==> src/rtl/peri_apb_bridge_n.sv <==
// AXI3 slave to NSLV-way APB bridge: one transaction in flight, bursts split into
// APB beats, DECERR on decode miss, SLVERR plus IRQ pulse on an APB access timeout.
module peri_apb_bridge_n #(
    parameter int                ID_W      = 4,
    parameter int                ADDR_W    = 32,
    parameter int                NSLV      = 4,
    parameter int                SLV_AW    = 12,
    parameter logic [ADDR_W-1:0] BASE_ADDR = ADDR_W'(32'h4000_0000),
    parameter int                TIMEOUT   = 256
) (
    input  logic                 i_aclk,
    input  logic                 i_aresetn,
    input  logic [ID_W-1:0]      i_peri_awid,
    input  logic [ADDR_W-1:0]    i_peri_awaddr,
    input  logic [3:0]           i_peri_awlen,
    input  logic [1:0]           i_peri_awburst,
    input  logic [2:0]           i_peri_awprot,
    input  logic                 i_peri_awvalid,
    output logic                 o_peri_awready,
    input  logic [31:0]          i_peri_wdata,
    input  logic [3:0]           i_peri_wstrb,
    input  logic                 i_peri_wlast,
    input  logic                 i_peri_wvalid,
    output logic                 o_peri_wready,
    output logic [ID_W-1:0]      o_peri_bid,
    output logic [1:0]           o_peri_bresp,
    output logic                 o_peri_bvalid,
    input  logic                 i_peri_bready,
    input  logic [ID_W-1:0]      i_peri_arid,
    input  logic [ADDR_W-1:0]    i_peri_araddr,
    input  logic [3:0]           i_peri_arlen,
    input  logic [1:0]           i_peri_arburst,
    input  logic [2:0]           i_peri_arprot,
    input  logic                 i_peri_arvalid,
    output logic                 o_peri_arready,
    output logic [ID_W-1:0]      o_peri_rid,
    output logic [31:0]          o_peri_rdata,
    output logic [1:0]           o_peri_rresp,
    output logic                 o_peri_rlast,
    output logic                 o_peri_rvalid,
    input  logic                 i_peri_rready,
    output logic [NSLV-1:0]      o_psel,
    output logic                 o_penable,
    output logic [ADDR_W-1:0]    o_paddr,
    output logic                 o_pwrite,
    output logic [31:0]          o_pwdata,
    output logic [2:0]           o_pprot,
    output logic [3:0]           o_pstrb,
    input  logic [NSLV*32-1:0]   i_prdata,
    input  logic [NSLV-1:0]      i_pready,
    input  logic [NSLV-1:0]      i_pslverr,
    output logic                 o_irq_tmo
);

    localparam int         TO_W        = $clog2(TIMEOUT + 2);
    localparam logic [1:0] RESP_OKAY   = 2'b00;
    localparam logic [1:0] RESP_SLVERR = 2'b10;
    localparam logic [1:0] RESP_DECERR = 2'b11;
    localparam logic [1:0] BURST_FIXED = 2'b00;
    localparam logic [1:0] BURST_INCR  = 2'b01;
    localparam logic [1:0] BURST_WRAP  = 2'b10;

    typedef enum logic [2:0] {S_IDLE, S_WDAT, S_SETUP, S_ACCESS, S_BRESP, S_RDAT} state_t;

    function automatic logic f_miss(input logic [ADDR_W-1:0] a);
        logic [ADDR_W-1:0] off;
        off = a - BASE_ADDR;
        return (a < BASE_ADDR) || ((off >> SLV_AW) >= ADDR_W'(NSLV));
    endfunction

    // Reserved burst type and non-power-of-two WRAP lengths fall back to INCR.
    function automatic logic [1:0] f_burst(input logic [1:0] b, input logic [3:0] len);
        f_burst = b;
        if (b == 2'b11)
            f_burst = BURST_INCR;
        else if (b == BURST_WRAP &&
                 !(len == 4'd1 || len == 4'd3 || len == 4'd7 || len == 4'd15))
            f_burst = BURST_INCR;
    endfunction

    state_t              r_state, w_nxt_state;
    logic                r_run;
    logic                r_prio_wr;
    logic                r_is_wr;
    logic [ID_W-1:0]     r_id;
    logic [ADDR_W-1:0]   r_addr;
    logic [3:0]          r_len;
    logic [1:0]          r_burst;
    logic [2:0]          r_prot;
    logic [3:0]          r_cnt;
    logic [1:0]          r_resp;
    logic [31:0]         r_wdata;
    logic [3:0]          r_wstrb;
    logic [31:0]         r_rdata;
    logic [1:0]          r_rresp;
    logic [TO_W-1:0]     r_tmo;
    logic                r_irq;

    logic                w_grant_w, w_grant_r;
    logic                w_cur_miss, w_ar_miss, w_nxt_miss;
    logic                w_last;
    logic [ADDR_W-1:0]   w_nxt_addr, w_incr, w_wrap_mask, w_off;
    logic [3:0]          w_slv;
    logic [NSLV-1:0]     w_psel_oh;
    logic                w_sel_rdy, w_sel_err;
    logic [31:0]         w_sel_rdata;
    logic                w_tmo, w_acc_done;
    logic [1:0]          w_beat_resp;
    logic                w_unused;

    assign w_unused = i_peri_wlast;

    // r_run keeps both readys low until the first clock after reset release.
    assign w_grant_w = r_run && (r_state == S_IDLE) && i_peri_awvalid &&
                       (!i_peri_arvalid || r_prio_wr);
    assign w_grant_r = r_run && (r_state == S_IDLE) && i_peri_arvalid && !w_grant_w;

    assign w_cur_miss  = f_miss(r_addr);
    assign w_ar_miss   = f_miss(i_peri_araddr);
    assign w_nxt_miss  = f_miss(w_nxt_addr);
    assign w_last      = (r_cnt == r_len);

    assign w_incr      = r_addr + ADDR_W'(4);
    assign w_wrap_mask = ADDR_W'({r_len, 2'b11});

    always_comb begin
        w_nxt_addr = w_incr;
        case (r_burst)
            BURST_FIXED: w_nxt_addr = r_addr;
            BURST_WRAP:  w_nxt_addr = (r_addr & ~w_wrap_mask) | (w_incr & w_wrap_mask);
            default:     w_nxt_addr = w_incr;
        endcase
    end

    assign w_off = r_addr - BASE_ADDR;
    assign w_slv = 4'(w_off >> SLV_AW);

    always_comb begin
        w_psel_oh   = '0;
        w_sel_rdy   = 1'b0;
        w_sel_err   = 1'b0;
        w_sel_rdata = '0;
        for (int k = 0; k < NSLV; k++) begin
            if (w_slv == 4'(k)) begin
                w_psel_oh[k] = 1'b1;
                w_sel_rdy    = i_pready[k];
                w_sel_err    = i_pslverr[k];
                w_sel_rdata  = i_prdata[32*k +: 32];
            end
        end
    end

    assign w_tmo       = (TIMEOUT != 0) && (r_state == S_ACCESS) && !w_sel_rdy &&
                         (r_tmo == TO_W'(TIMEOUT - 1));
    assign w_acc_done  = (r_state == S_ACCESS) && (w_sel_rdy || w_tmo);
    assign w_beat_resp = (w_tmo || w_sel_err) ? RESP_SLVERR : RESP_OKAY;

    always_comb begin
        w_nxt_state = r_state;
        case (r_state)
            S_IDLE: begin
                if (w_grant_w)
                    w_nxt_state = S_WDAT;
                else if (w_grant_r)
                    w_nxt_state = w_ar_miss ? S_RDAT : S_SETUP;
            end
            S_WDAT: begin
                if (i_peri_wvalid) begin
                    if (!w_cur_miss)
                        w_nxt_state = S_SETUP;
                    else
                        w_nxt_state = w_last ? S_BRESP : S_WDAT;
                end
            end
            S_SETUP:  w_nxt_state = S_ACCESS;
            S_ACCESS: begin
                if (w_acc_done) begin
                    if (r_is_wr)
                        w_nxt_state = w_last ? S_BRESP : S_WDAT;
                    else
                        w_nxt_state = S_RDAT;
                end
            end
            S_BRESP: if (i_peri_bready) w_nxt_state = S_IDLE;
            S_RDAT: begin
                if (i_peri_rready) begin
                    if (w_last)
                        w_nxt_state = S_IDLE;
                    else
                        w_nxt_state = w_nxt_miss ? S_RDAT : S_SETUP;
                end
            end
            default: w_nxt_state = S_IDLE;
        endcase
    end

    // Writes advance count/address at beat end; reads advance when R handshakes.
    always_ff @(posedge i_aclk or negedge i_aresetn) begin
        if (!i_aresetn) begin
            r_state   <= S_IDLE;
            r_run     <= 1'b0;
            r_prio_wr <= 1'b1;
            r_is_wr   <= 1'b0;
            r_id      <= '0;
            r_addr    <= '0;
            r_len     <= '0;
            r_burst   <= '0;
            r_prot    <= '0;
            r_cnt     <= '0;
            r_resp    <= RESP_OKAY;
            r_wdata   <= '0;
            r_wstrb   <= '0;
            r_rdata   <= '0;
            r_rresp   <= RESP_OKAY;
            r_tmo     <= '0;
            r_irq     <= 1'b0;
        end else begin
            r_state <= w_nxt_state;
            r_run   <= 1'b1;
            r_irq   <= w_tmo;
            if (w_grant_w || w_grant_r) begin
                r_prio_wr <= ~r_prio_wr;
                r_is_wr   <= w_grant_w;
                r_id      <= w_grant_w ? i_peri_awid    : i_peri_arid;
                r_addr    <= w_grant_w ? i_peri_awaddr  : i_peri_araddr;
                r_len     <= w_grant_w ? i_peri_awlen   : i_peri_arlen;
                r_burst   <= w_grant_w ? f_burst(i_peri_awburst, i_peri_awlen)
                                       : f_burst(i_peri_arburst, i_peri_arlen);
                r_prot    <= w_grant_w ? i_peri_awprot  : i_peri_arprot;
                r_cnt     <= '0;
                r_resp    <= RESP_OKAY;
                r_rdata   <= '0;
                r_rresp   <= (w_grant_r && w_ar_miss) ? RESP_DECERR : RESP_OKAY;
            end
            case (r_state)
                S_WDAT: begin
                    if (i_peri_wvalid) begin
                        r_wdata <= i_peri_wdata;
                        r_wstrb <= i_peri_wstrb;
                        if (w_cur_miss) begin
                            r_resp <= RESP_DECERR;
                            r_cnt  <= r_cnt + 4'd1;
                            r_addr <= w_nxt_addr;
                        end
                    end
                end
                S_SETUP: r_tmo <= '0;
                S_ACCESS: begin
                    if (TIMEOUT != 0)
                        r_tmo <= r_tmo + TO_W'(1);
                    if (w_acc_done) begin
                        if (r_is_wr) begin
                            if (w_beat_resp > r_resp)
                                r_resp <= w_beat_resp;
                            r_cnt  <= r_cnt + 4'd1;
                            r_addr <= w_nxt_addr;
                        end else begin
                            r_rdata <= w_tmo ? '0 : w_sel_rdata;
                            r_rresp <= w_beat_resp;
                        end
                    end
                end
                S_RDAT: begin
                    if (i_peri_rready && !w_last) begin
                        r_cnt  <= r_cnt + 4'd1;
                        r_addr <= w_nxt_addr;
                        if (w_nxt_miss) begin
                            r_rdata <= '0;
                            r_rresp <= RESP_DECERR;
                        end
                    end
                end
                default: ;
            endcase
        end
    end

    assign o_peri_awready = w_grant_w;
    assign o_peri_arready = w_grant_r;
    assign o_peri_wready  = (r_state == S_WDAT);
    assign o_peri_bvalid  = (r_state == S_BRESP);
    assign o_peri_bid     = r_id;
    assign o_peri_bresp   = r_resp;
    assign o_peri_rvalid  = (r_state == S_RDAT);
    assign o_peri_rid     = r_id;
    assign o_peri_rdata   = r_rdata;
    assign o_peri_rresp   = r_rresp;
    assign o_peri_rlast   = (r_state == S_RDAT) && w_last;
    assign o_psel         = (r_state == S_SETUP || r_state == S_ACCESS) ? w_psel_oh : '0;
    assign o_penable      = (r_state == S_ACCESS);
    assign o_paddr        = {r_addr[ADDR_W-1:2], 2'b00};
    assign o_pwrite       = r_is_wr;
    assign o_pwdata       = r_wdata;
    assign o_pprot        = r_prot;
    assign o_pstrb        = r_is_wr ? r_wstrb : 4'h0;
    assign o_irq_tmo      = r_irq;

endmodule
==> config.mk <==
export PLATFORM = ihp-sg13g2
export DESIGN_NAME = peri_apb_bridge_n
export DESIGN_NICKNAME = d
export VERILOG_FILES = /design/src/rtl/peri_apb_bridge_n.sv
export SDC_FILE = /design/constraint.sdc
export NUM_CORES = 1
export LEC_CHECK = 0
export ABC_AREA = 1
export CORE_MARGIN = 22
export CORE_UTILIZATION = 32
export CTS_CLUSTER_DIAMETER = 100
export DETAILED_ROUTE_END_ITERATION = 12
export DONT_BUFFER_PORTS = 1
export PLACE_DENSITY_LB_ADDON = 0.08
export SYNTH_ARGS = -nofsm -noshare
export SYNTH_HDL_FRONTEND = slang
export SYNTH_SLANG_ARGS = --single-unit
==> constraint.sdc <==
create_clock -name i_aclk -period 3.93 [get_ports i_aclk]
set_input_delay 0.1965 -clock i_aclk [delete_from_list [all_inputs] [get_ports i_aclk]]
set_output_delay 0.1965 -clock i_aclk [all_outputs]
set_load 0.01 [all_outputs]
==> results of run 1 <==
## final timing paths
kind,start,to,slack (ns),cells past startpoint
hold reg to reg,r_tmo[8]$_DFFE_PN0P_,r_tmo[8]$_DFFE_PN0P_,0.29,2
max in group asynchronous,i_aresetn,o_peri_rdata[15]$_DFF_PN0_,3.56,1
hold / removal,i_aresetn,o_peri_rdata[10]$_DFF_PN0_,-0.04,0
min in group i_aclk,i_peri_wvalid,r_state[1]$_DFFE_PN0P_,0.04,3
setup reg to reg,r_addr[2]$_DFF_PN0_,o_peri_rdata[16]$_DFF_PN0_,0.92,20
setup / recovery,r_addr[2]$_DFF_PN0_,o_peri_rdata[16]$_DFF_PN0_,0.92,20
## power breakdown
| group | switching, mW | total [mW] | internal (mW) |
|---|---|---|---|
| sequential | 0.529 | 3.27 | 2.74 |
| clock | 0.534 | 1.75 | 1.21 |
| combinational | 1.03 | 1.86 | 0.834 |
## synth_stat cells, drive strengths merged, types with 5 or more instances
cell and number:
nand2 227, dfrbpq 135, nor2 68, nand3b 6, nand3 100, mux2 36, inv 117, a22oi 81
a221oi 8, a21oi 43, o21ai 97, nor2b 6, xnor2 9, and2 24, xor2 5, buf 73
nand2b 17, nor4 16, nor3 16, nand4 11
## state kept, by name, summed over array words and instances (netlist names), 3 cells and up
register,cells
o_pprot,3
r_state,3
r_tmo,9
o_peri_bid,4
r_len,4
o_peri_rdata,32
r_addr,30
o_pwdata,32
r_cnt,4
r_wstrb,4
## stage by stage
step | cells | total power, mW
final | 1261 | 6.877
after global routing | 1261 | 7.306
after CTS | 1261 | 6.951
after detailed placement | 1122 | 5.017
after global placement | 1122 | 5.027
after floorplan | 1107 | 4.444
## worst max-delay path, delay by kind of cell, from the launching register on
| family | cells | cell delay, ns |
|---|---|---|
| AND/OR/NAND/NOR | 18 | 2.29 |
| buffers and inverters | 2 | 0.33 |
| flip-flops | 1 | 0.28 |
## logic make-up (layout without fill, tap and decap cells)
family | count (synthesis) | count (layout) | synth area share [%]
and+or+nand+nor | 496 | 496 | 26.97
AOI/OAI and AO/OA | 233 | 233 | 15.20
buffers and inverters | 190 | 344 | 8.695
DFF | 135 | 135 | 43.42
muxes | 36 | 36 | 4.288
xor gates and xnor gates | 14 | 14 | 1.334
other | 2 | 3 | 0.09529
## metal layers
metal / vias to the layer above / share of wire, % / global-route usage [%]
Metal5: - / 0.058 / 0
Metal4: 2 / 2.3 / 0.1834
Metal3: 172 / 50 / 15.47
Metal2: 3902 / 48 / 19.60
Metal1: 4140 / - / -
## final cells by class
type | count | area [um^2] | share of cell area [%]
clock buffers | 49 | 1504 | 8.313
multi-input cells | 779 | 7283 | 40.25
tie cells | 3 | 21.77 | 0.1203
repair buffers | 171 | 1994 | 11.02
inverters | 117 | 638.7 | 3.530
flip-flops and latches | 135 | 6613 | 36.55
clock inverters | 7 | 38.10 | 0.2106
==> results.toml, run 1 <==
[status]
outcome = "finished, violations left"
failed_checks = "negative hold slack, max-fanout violations"

[min_path]
min-delay-path-class = "input pin to asynchronous set/reset pin"

[final_layout]
area_delta_synth_final_pct = 18.76
fillCellCount = 2972
layout.cells.most_common = "sg13g2_nand2_1"
layout.nets = 1526
finish.utilization_pct = 38.53
antennaDiodeCount = 0
design_area_um2 = 18090
mostFrequentLayoutCells = "220 x sg13g2_nand2_1, 135 x sg13g2_dfrbpq_1, 123 x sg13g2_inv_1"
final_layout_size_suffix_gt1_share_pct = 5.075

[floorplan]
num_tap_cells = 0
initial_core_util_pct = 32.45
core_area_um2 = 46950
die-area_um2 = 68750
top_level_ports = 398
die_width_um = 262.2
placement_rows = 57
fp.dieH_um = 262.2

[clocking]
cts-buffers-inserted = 49
post_cts_setup_bufs = 0
cts.sink_count = 135
clkLatencyLatePin_ns = 0.37
cts_repair_resize_count = 0
clock-root-buffer = "sg13g2_buf_8"
tritoncts = "built"
postCtsHoldBufs = 83
ctsHtreeMaxLevel = 5
clk_transition_reported_paths_ns = 0.03
ctsLongestPathBuffers = 3

[global_routing]
grt_antenna_before_repair = 0
global_route.overflow_total = 0
grt.total_usage_pct = 8.721
grt_start_max_net_pins = 135
grt_pass1_vias = 8271
grt_pass1_wl_um = 66530

[timing]
number_of_max_fanout_violations_in_the_final_report = 1
final_hold_viol_count = 8
period_share_pct = 76.63
finalClockSkew_ns = 0.006176
setup_ws_ns = 0.9186
rsz0062_at_grt = "false"
max_freq_ghz = 0.3321
slew_headroom_pct = 79.79
final_setup_violation_count = 0
setup_tns_ns = 0
hold_ws_ns = -0.03928
worst_slew_pin_slew_ns = 0.5067
finalWorstPathRequiredPeriod_ns = 3.011
timing_max_transition_violations_final = 0

[placement]
dp_worst_setup_slack_ns = 0.9169
placed_cell_area_um2 = 15200
buffer_ports.inserted = 0
routability_cong = 0.6547
post-dp-hpwl_um = 36470

[pwr]
leakage_power_summed_over_all_cells_nw = 1911
power_density_relative_to_cell_area_nw_per_um2 = 380.1
vdd_ir_drop_max_mv = 6.133

[detailed_routing]
num_vias = 8216
postRouteWirelength_um = 46410
vias_per_cell = 6.515
detailed_router_s_first_iteration_violation_count = 462
wl_metal3_um = 23220
metal4_layer_wire_length_in_the_routed_design_um = 1045
detail_route.wirelength.metal2_um = 22110
post_drt_wl_per_cell_um = 36.80
ant_nets = 0
drt_pass1_iterations = 4
residual_drc_count = 0

[run]
timing.max_cap.violations = 0

[setup_path]
timing.critical_path.arrival_ns = 3.26
critPathLaunchType = "flip-flop"
max_fanout_on_critical_path = 7
critPathSlowestCell = "sg13g2_dfrbpq_1"
endpoint_kind_of_the_worst_setup_timing_path = "flip-flop"
worstPathCellList = "nand3_1 > nor3_1 > nand4_1 > nor2_1 > nand3_1 > nor3_2 > nand3_1 > nand2_1 > nand2_1 > nor2_1 > nand3_1 > nor2b_1 > nand2_2 > nor2b_2 > nand2_2 > nand2_2 > buf_1 > buf_1 > nand3_1 > nand2_1"
path_class = "flip-flop to flip-flop"
timing.critical_path.mode_cell = "sg13g2_nand3_1"
critical_path.max_stage_delay_ns = 0.28
required_worst_endpoint_ns = 4.18

[logic_synthesis]
ys_dominant_reg_cell = "sg13g2_dfrbpq_1"
yosysSeqAreaShare_pct = 43.42
ys_warn_count = 1
netlist-cell-type-count = 33
syn_avg_cell_area_um2 = 13.78
syn-cell-area_um2 = 15240
postSynthCellCount = 1106
synth_area_leader = "sg13g2_dfrbpq_1"
synth_top_cell_area_share_pct = 43.42
postSynthRegisterBits = 135
synthTopCellsByArea = "sg13g2_dfrbpq_1 43%, sg13g2_nand2_1 10%, sg13g2_nand3_1 6.0%"
(Power assumes the default switching activity.)
==> inputs of run 2 (changes only) <==
==> constraint.sdc (replaced) <==
create_clock -name i_aclk -period 2.7 [get_ports i_aclk]
set_input_delay 0.135 -clock i_aclk [delete_from_list [all_inputs] [get_ports i_aclk]]
set_output_delay 0.135 -clock i_aclk [all_outputs]
set_load 0.01 [all_outputs]
==> run 2 against run 1 <==
The run still ends with negative hold slack, max-fanout violations unresolved. Flip-flop and latch count unchanged. Sequential power up 45%. Final area up 5.1%. Cell count up 5.6%. Sequential share of layout area down 1.7 points. Clock power up 46%. Clock skew about the same. Critical path type unchanged. Largest cell class unchanged. Highest routed layer unchanged.
==> results.toml, run 2 (synthesis results as in run 1) <==
[status]
outcome = "finished, violations left"
failed_checks = "negative hold slack, max-fanout violations"

[final_layout]
area_delta_synth_final_pct = 24.79
antennaDiodeCount = 0
design_area_um2 = 19010
layout.nets = 1596
layout.cells.most_common = "sg13g2_nand2_1"
final_layout_size_suffix_gt1_share_pct = 6.612
mostFrequentLayoutCells = "218 x sg13g2_nand2_1, 132 x sg13g2_dfrbpq_1, 121 x sg13g2_inv_1"
fillCellCount = 2964
finish.utilization_pct = 40.49

[detailed_routing]
detail_route.wirelength.metal2_um = 23040
post_drt_wl_per_cell_um = 36.25
residual_drc_count = 0
vias_per_cell = 6.381
detailed_router_s_first_iteration_violation_count = 450
highest_metal_used = "Metal5"
wl_metal3_um = 23950
ant_nets = 0
drt_pass1_iterations = 5
postRouteWirelength_um = 48250
metal4_layer_wire_length_in_the_routed_design_um = 1212
num_vias = 8493

[setup_path]
setup_crit_start = "r_addr[2]$_DFF_PN0_"
r2r_setup_slack_ns = 0.21
regToRegStartpoint = "r_addr[2]$_DFF_PN0_"
timing.reg2reg.worst_path_depth = 22
critPathLaunchType = "flip-flop"
r2r-end = "o_peri_rdata[28]$_DFF_PN0_"
timing.critical_path.arrival_ns = 2.74
path_class = "flip-flop to flip-flop"
endpoint_kind_of_the_worst_setup_timing_path = "flip-flop"
required_worst_endpoint_ns = 2.95
max_fanout_on_critical_path = 6

[timing]
final_hold_viol_count = 105
timing_max_transition_violations_final = 0
hold_ws_ns = -0.09253
rsz0062_at_grt = "true"
max_freq_ghz = 0.4022
number_of_max_fanout_violations_in_the_final_report = 1
finalClockSkew_ns = 0.006226
setup_ws_ns = 0.2137
period_share_pct = 92.09
final_setup_violation_count = 0
setup_tns_ns = 0
worst_slew_pin_slew_ns = 0.3984
slew_headroom_pct = 84.11
finalWorstPathRequiredPeriod_ns = 2.486

[clocking]
clock-root-buffer = "sg13g2_buf_8"
cts.sink_count = 135
clkLatencyLatePin_ns = 0.37
ctsHtreeMaxLevel = 5
ctsLongestPathBuffers = 3
tritoncts = "built"
cts-buffers-inserted = 49
clk_transition_reported_paths_ns = 0.03

[pwr]
power_density_relative_to_cell_area_nw_per_um2 = 535.5
vdd_ir_drop_max_mv = 9.304
leakage_power_summed_over_all_cells_nw = 1865

[global_routing]
global_route.overflow_total = 0
grt_pass1_wl_um = 68720
grt.total_usage_pct = 9.014
grt_antenna_before_repair = 0
grt_pass1_vias = 8563
grt_start_max_net_pins = 127

[floorplan]
core_area_um2 = 46950
placement_rows = 57
die-area_um2 = 68750
fp.dieH_um = 262.2
num_tap_cells = 0
top_level_ports = 398
initial_core_util_pct = 32.45
die_width_um = 262.2

[placement]
post-dp-hpwl_um = 37350
routability_cong = 0.6481
placed_cell_area_um2 = 15320
dp_worst_setup_slack_ns = 0.1190
buffer_ports.inserted = 0

[min_path]
min-delay-path-class = "input pin to asynchronous set/reset pin"

[run]
timing.max_cap.violations = 0
[run 2: changes by cell type in the layout (fill, tap and decap cells not counted), moves of 6 or more]
cell | previous run | this run
sg13g2_buf_1 | 88 | 114
sg13g2_buf_2 | 0 | 6
sg13g2_dlygate4sd3_1 | 83 | 116
sg13g2_nor2_1 | 66 | 60
sg13g2_nor2_2 | 2 | 8
[run 2: cell type report]
cell class | instances | area [um^2] | area share (%)
clock inverter | 7 | 38.10 | 0.2004
tie | 3 | 21.77 | 0.1145
multi-input combinational | 779 | 7312 | 38.46
clock buffer | 49 | 1504 | 7.911
sequential | 135 | 6619 | 34.81
timing repair buffer | 241 | 2876 | 15.13
inverter | 117 | 642.3 | 3.378
[run 2: timing repair]
action	in CTS	in global routing
hold buffers	116	0
setup buffers	0	20
hold endpoints to repair	89	0
gates resized for setup	0	24
setup endpoints to repair	0	47
[run 2: worst max path at each step]
stage | slack, ns | end | cells past startpoint
floorplan | 0.54 | o_peri_rdata[24]$_DFF_PN0_ | 20
finish | 0.21 | o_peri_rdata[28]$_DFF_PN0_ | 22
CTS | 0.11 | o_peri_rdata[1]$_DFF_PN0_ | 18
global route | -0.02 | o_peri_rdata[18]$_DFF_PN0_ | 21
detailed placement | 0.12 | o_peri_rdata[5]$_DFF_PN0_ | 18
global placement | 0.13 | o_peri_rdata[16]$_DFF_PN0_ | 18
[run 2: worst max-delay path, stage by stage (launching register included)]
cell and delay (ns):
sg13g2_dfrbpq_2 0.21, sg13g2_nand2_2 0.06, sg13g2_nor2b_1 0.07, sg13g2_nand4_1 0.18
sg13g2_nor3_2 0.13, sg13g2_nand3_1 0.13, sg13g2_nor3_2 0.16, sg13g2_nand3_1 0.15
sg13g2_nor2_2 0.13, sg13g2_nand2_2 0.08, sg13g2_nor3_2 0.19, sg13g2_buf_1 0.12
sg13g2_nand2_1 0.04, sg13g2_nand2_1 0.05, sg13g2_nand2_2 0.09, sg13g2_nand2_2 0.05
sg13g2_nor2b_2 0.03, sg13g2_nand2_2 0.05, sg13g2_nand2_2 0.15, sg13g2_buf_2 0.13
sg13g2_buf_8 0.08, sg13g2_nand3_1 0.04, sg13g2_nand2_1 0.05
[run 2: per-layer routing]
layer / GRT usage [%] / vias up
Metal1: - / 4278
Metal4: 0 / 4
Metal3: 15.83 / 184
Metal5: 0 / -
Metal2: 20.65 / 4027
[run 2: where the power goes]
part           internal (mW)  switching [mW]
registers               3.99           0.743
logic                   1.33            1.57
clock network           1.76           0.781
[run 2: metrics by stage]
| step | total power [mW] | cells | hold slack [ns] |
|---|---|---|---|
| 2_1_floorplan | 6.468 | 1107 | 0.2320 |
| 3_3_place_gp | 7.356 | 1138 | 0.2480 |
| 3_5_place_dp | 7.343 | 1138 | 0.2479 |
| 4_1_cts | 10.22 | 1310 | 0.0006868 |
| 5_1_grt | 10.82 | 1331 | 0.003760 |
| 6_report | 10.18 | 1331 | -0.09253 |
==> inputs of run 3 (changes only) <==
--- a/config.mk
+++ b/config.mk
@@ -6,8 +6,8 @@
 export NUM_CORES = 1
 export LEC_CHECK = 0
 export ABC_AREA = 1
-export CORE_MARGIN = 22
-export CORE_UTILIZATION = 32
+export CORE_MARGIN = 20
+export CORE_UTILIZATION = 57
 export CTS_CLUSTER_DIAMETER = 100
 export DETAILED_ROUTE_END_ITERATION = 12
 export DONT_BUFFER_PORTS = 1
==> run 3 against run 2 <==
Total power fell by 0.58%. Critical path depth fell by 2. Clock power barely moved. Non-clock buffer count fell by 19. Combinational power fell by 2%. The flow still finishes with violations (negative hold slack, max-fanout violations). Global-route usage rose by 5.0 points. Flip-flop and latch count did not move.
==> results.toml, run 3 (synthesis results as in run 1) <==
[clocking]
clock-root-buffer = "sg13g2_buf_8"
cts-buffers-inserted = 49
ctsHtreeMaxLevel = 5
clkLatencyLatePin_ns = 0.37
tritoncts = "built"
clk_transition_reported_paths_ns = 0.03
ctsLongestPathBuffers = 3
cts.sink_count = 135

[detailed_routing]
residual_drc_count = 0
detailed_router_s_first_iteration_violation_count = 565
post_drt_wl_per_cell_um = 34.74
postRouteWirelength_um = 45570
ant_nets = 0
num_vias = 8799
vias_per_cell = 6.707
drt_pass1_iterations = 5

[global_routing]
grt_antenna_before_repair = 0
grt_pass1_wl_um = 65370
grt_pass1_vias = 8434
grt.total_usage_pct = 13.98
global_route.overflow_total = 0
grt_start_max_net_pins = 94

[final_layout]
layout.nets = 1577
antennaDiodeCount = 0
fin_cells = 1312
layout.cells.most_common = "sg13g2_nand2_1"
area.sequential_um2 = 6617
fillCellCount = 1179
final_layout_size_suffix_gt1_share_pct = 6.021
design_area_um2 = 18780
area_delta_synth_final_pct = 23.27
multi_input_area_um2 = 7308
mostFrequentLayoutCells = "220 x sg13g2_nand2_1, 133 x sg13g2_dfrbpq_1, 122 x sg13g2_inv_1"

[timing]
final_hold_viol_count = 90
slew_headroom_pct = 80.01
finalWorstPathRequiredPeriod_ns = 2.499
finalClockSkew_ns = 0.01220
max_freq_ghz = 0.4002
timing_max_transition_violations_final = 0
final_setup_violation_count = 0
number_of_max_fanout_violations_in_the_final_report = 1
period_share_pct = 92.54
worst_slew_pin_slew_ns = 0.5011
setup_tns_ns = 0
hold_ws_ns = -0.09004

[pwr]
power.share.clock_pct = 24.9
power_density_relative_to_cell_area_nw_per_um2 = 539.0
sequential_power_share_pct = 47.1
switching_share_pct = 30.59
internal_power_mw = 7.025
total_switching_power_mw = 3.096
p_comb_share_pct = 28.0
vdd_ir_drop_max_mv = 18.50
leakage_power_summed_over_all_cells_nw = 590.5

[setup_path]
max_fanout_on_critical_path = 8
required_worst_endpoint_ns = 2.95
timing.reg2reg.worst_path_depth = 20
critPathLaunchType = "flip-flop"
timing.critical_path.arrival_ns = 2.75
timing.critical_path.mode_cell = "sg13g2_nand3_1"
setup_crit_start = "r_addr[2]$_DFF_PN0_"
worstPathCellList = "nand3_1 > nor3_2 > nand4_1 > buf_2 > nor2_2 > nand3_1 > nor3_2 > nand3_1 > nand2_1 > nand2_1 > nor2_1 > nand3_1 > nor2b_1 > nand2_2 > nor2b_2 > nand2_2 > nand2_2 > buf_2 > nand3_1 > nand2_1"
regToRegStartpoint = "r_addr[2]$_DFF_PN0_"
critical_path.max_stage_delay_ns = 0.23
path_class = "flip-flop to flip-flop"
critPathSlowestCell = "sg13g2_dfrbpq_1"
endpoint_kind_of_the_worst_setup_timing_path = "flip-flop"

[floorplan]
placement_rows = 42
die_width_um = 203.5
die-area_um2 = 41410
core_area_um2 = 25910
num_tap_cells = 0
top_level_ports = 398
fp.dieH_um = 203.5
initial_core_util_pct = 58.80

[run]
timing.max_cap.violations = 0

[min_path]
min-delay-path-class = "input pin to asynchronous set/reset pin"

[status]
failed_checks = "negative hold slack, max-fanout violations"
outcome = "finished, violations left"

[placement]
placed_cell_area_um2 = 15220
buffer_ports.inserted = 0
post-dp-hpwl_um = 32890
placedCellCount = 1126
routability_cong = 0.6860
run 3: changes by cell type in the layout (fill, tap and decap cells not counted), moves of 3 or more:
cell and change:
sg13g2_buf_1 -11, sg13g2_dlygate4sd3_1 -4, sg13g2_nor2_1 +3, sg13g2_buf_8 -3, sg13g2_nor2_2 -3
run 3: worst max-delay path: cells and delay by family (launching register included):
| kind | cells | cell delay, ns |
|---|---|---|
| buf+inv | 2 | 0.27 |
| simple gates | 18 | 1.89 |
| flops | 1 | 0.23 |
run 3: per-layer routing:
layer   vias to the layer above  track usage (%)  wire, um
Metal5                        -                0        78
Metal4                       11           0.4247      1799
Metal3                      301            23.31     21530
Metal2                     4243            33.28     22170
Metal1                     4244                -         -
run 3: power by group through the flow:
stage	logic (mW)	clock network, mW	registers (mW)
floorplan	2.02	0	4.45
global placement	2.40	0	4.77
detailed placement	2.44	0	4.77
CTS	2.73	2.51	4.76
global route	3.13	2.62	4.86
finish	2.83	2.52	4.77
run 3: worst paths after layout:
| path | to | slack, ns |
|---|---|---|
| worst max-delay path | o_peri_rdata[18]$_DFF_PN0_ | 0.20 |
| worst min-delay path | o_peri_rdata[0]$_DFF_PN0_ | -0.09 |
| worst max register to register | o_peri_rdata[18]$_DFF_PN0_ | 0.20 |
| worst min register to register | r_tmo[8]$_DFFE_PN0P_ | 0.29 |
| max in group asynchronous | r_addr[4]$_DFF_PN0_ | 1.34 |
| min in group i_aclk | r_addr[26]$_DFF_PN0_ | 0.02 |
run 3: timing repair:
item | 4_1_cts | 5_1_grt
gates resized for setup | 0 | 15
hold buffers | 111 | 1
setup buffers | 0 | 10
hold endpoints to repair | 120 | 2
setup endpoints to repair | 0 | 40
run 3: area by class of cell:
cell class                 instances  share of cell area [%]
tie                                3                  0.1159
clock inverter                     7                  0.2029
clock buffer                      49                   8.009
inverter                         117                   3.410
timing repair buffer             222                   14.11
sequential                       135                   35.23
multi-input combinational        779                   38.91
run 3: per-stage QoR:
stage	total power [mW]	setup WS, ns	util, %
floorplan	6.468	0.5408	-
global placement	7.172	0.1398	58.76
detailed placement	7.211	0.06466	58.76
CTS	10.01	0.06284	71.71
global route	10.61	-0.05468	72.49
finish	10.12	0.2014	72.49
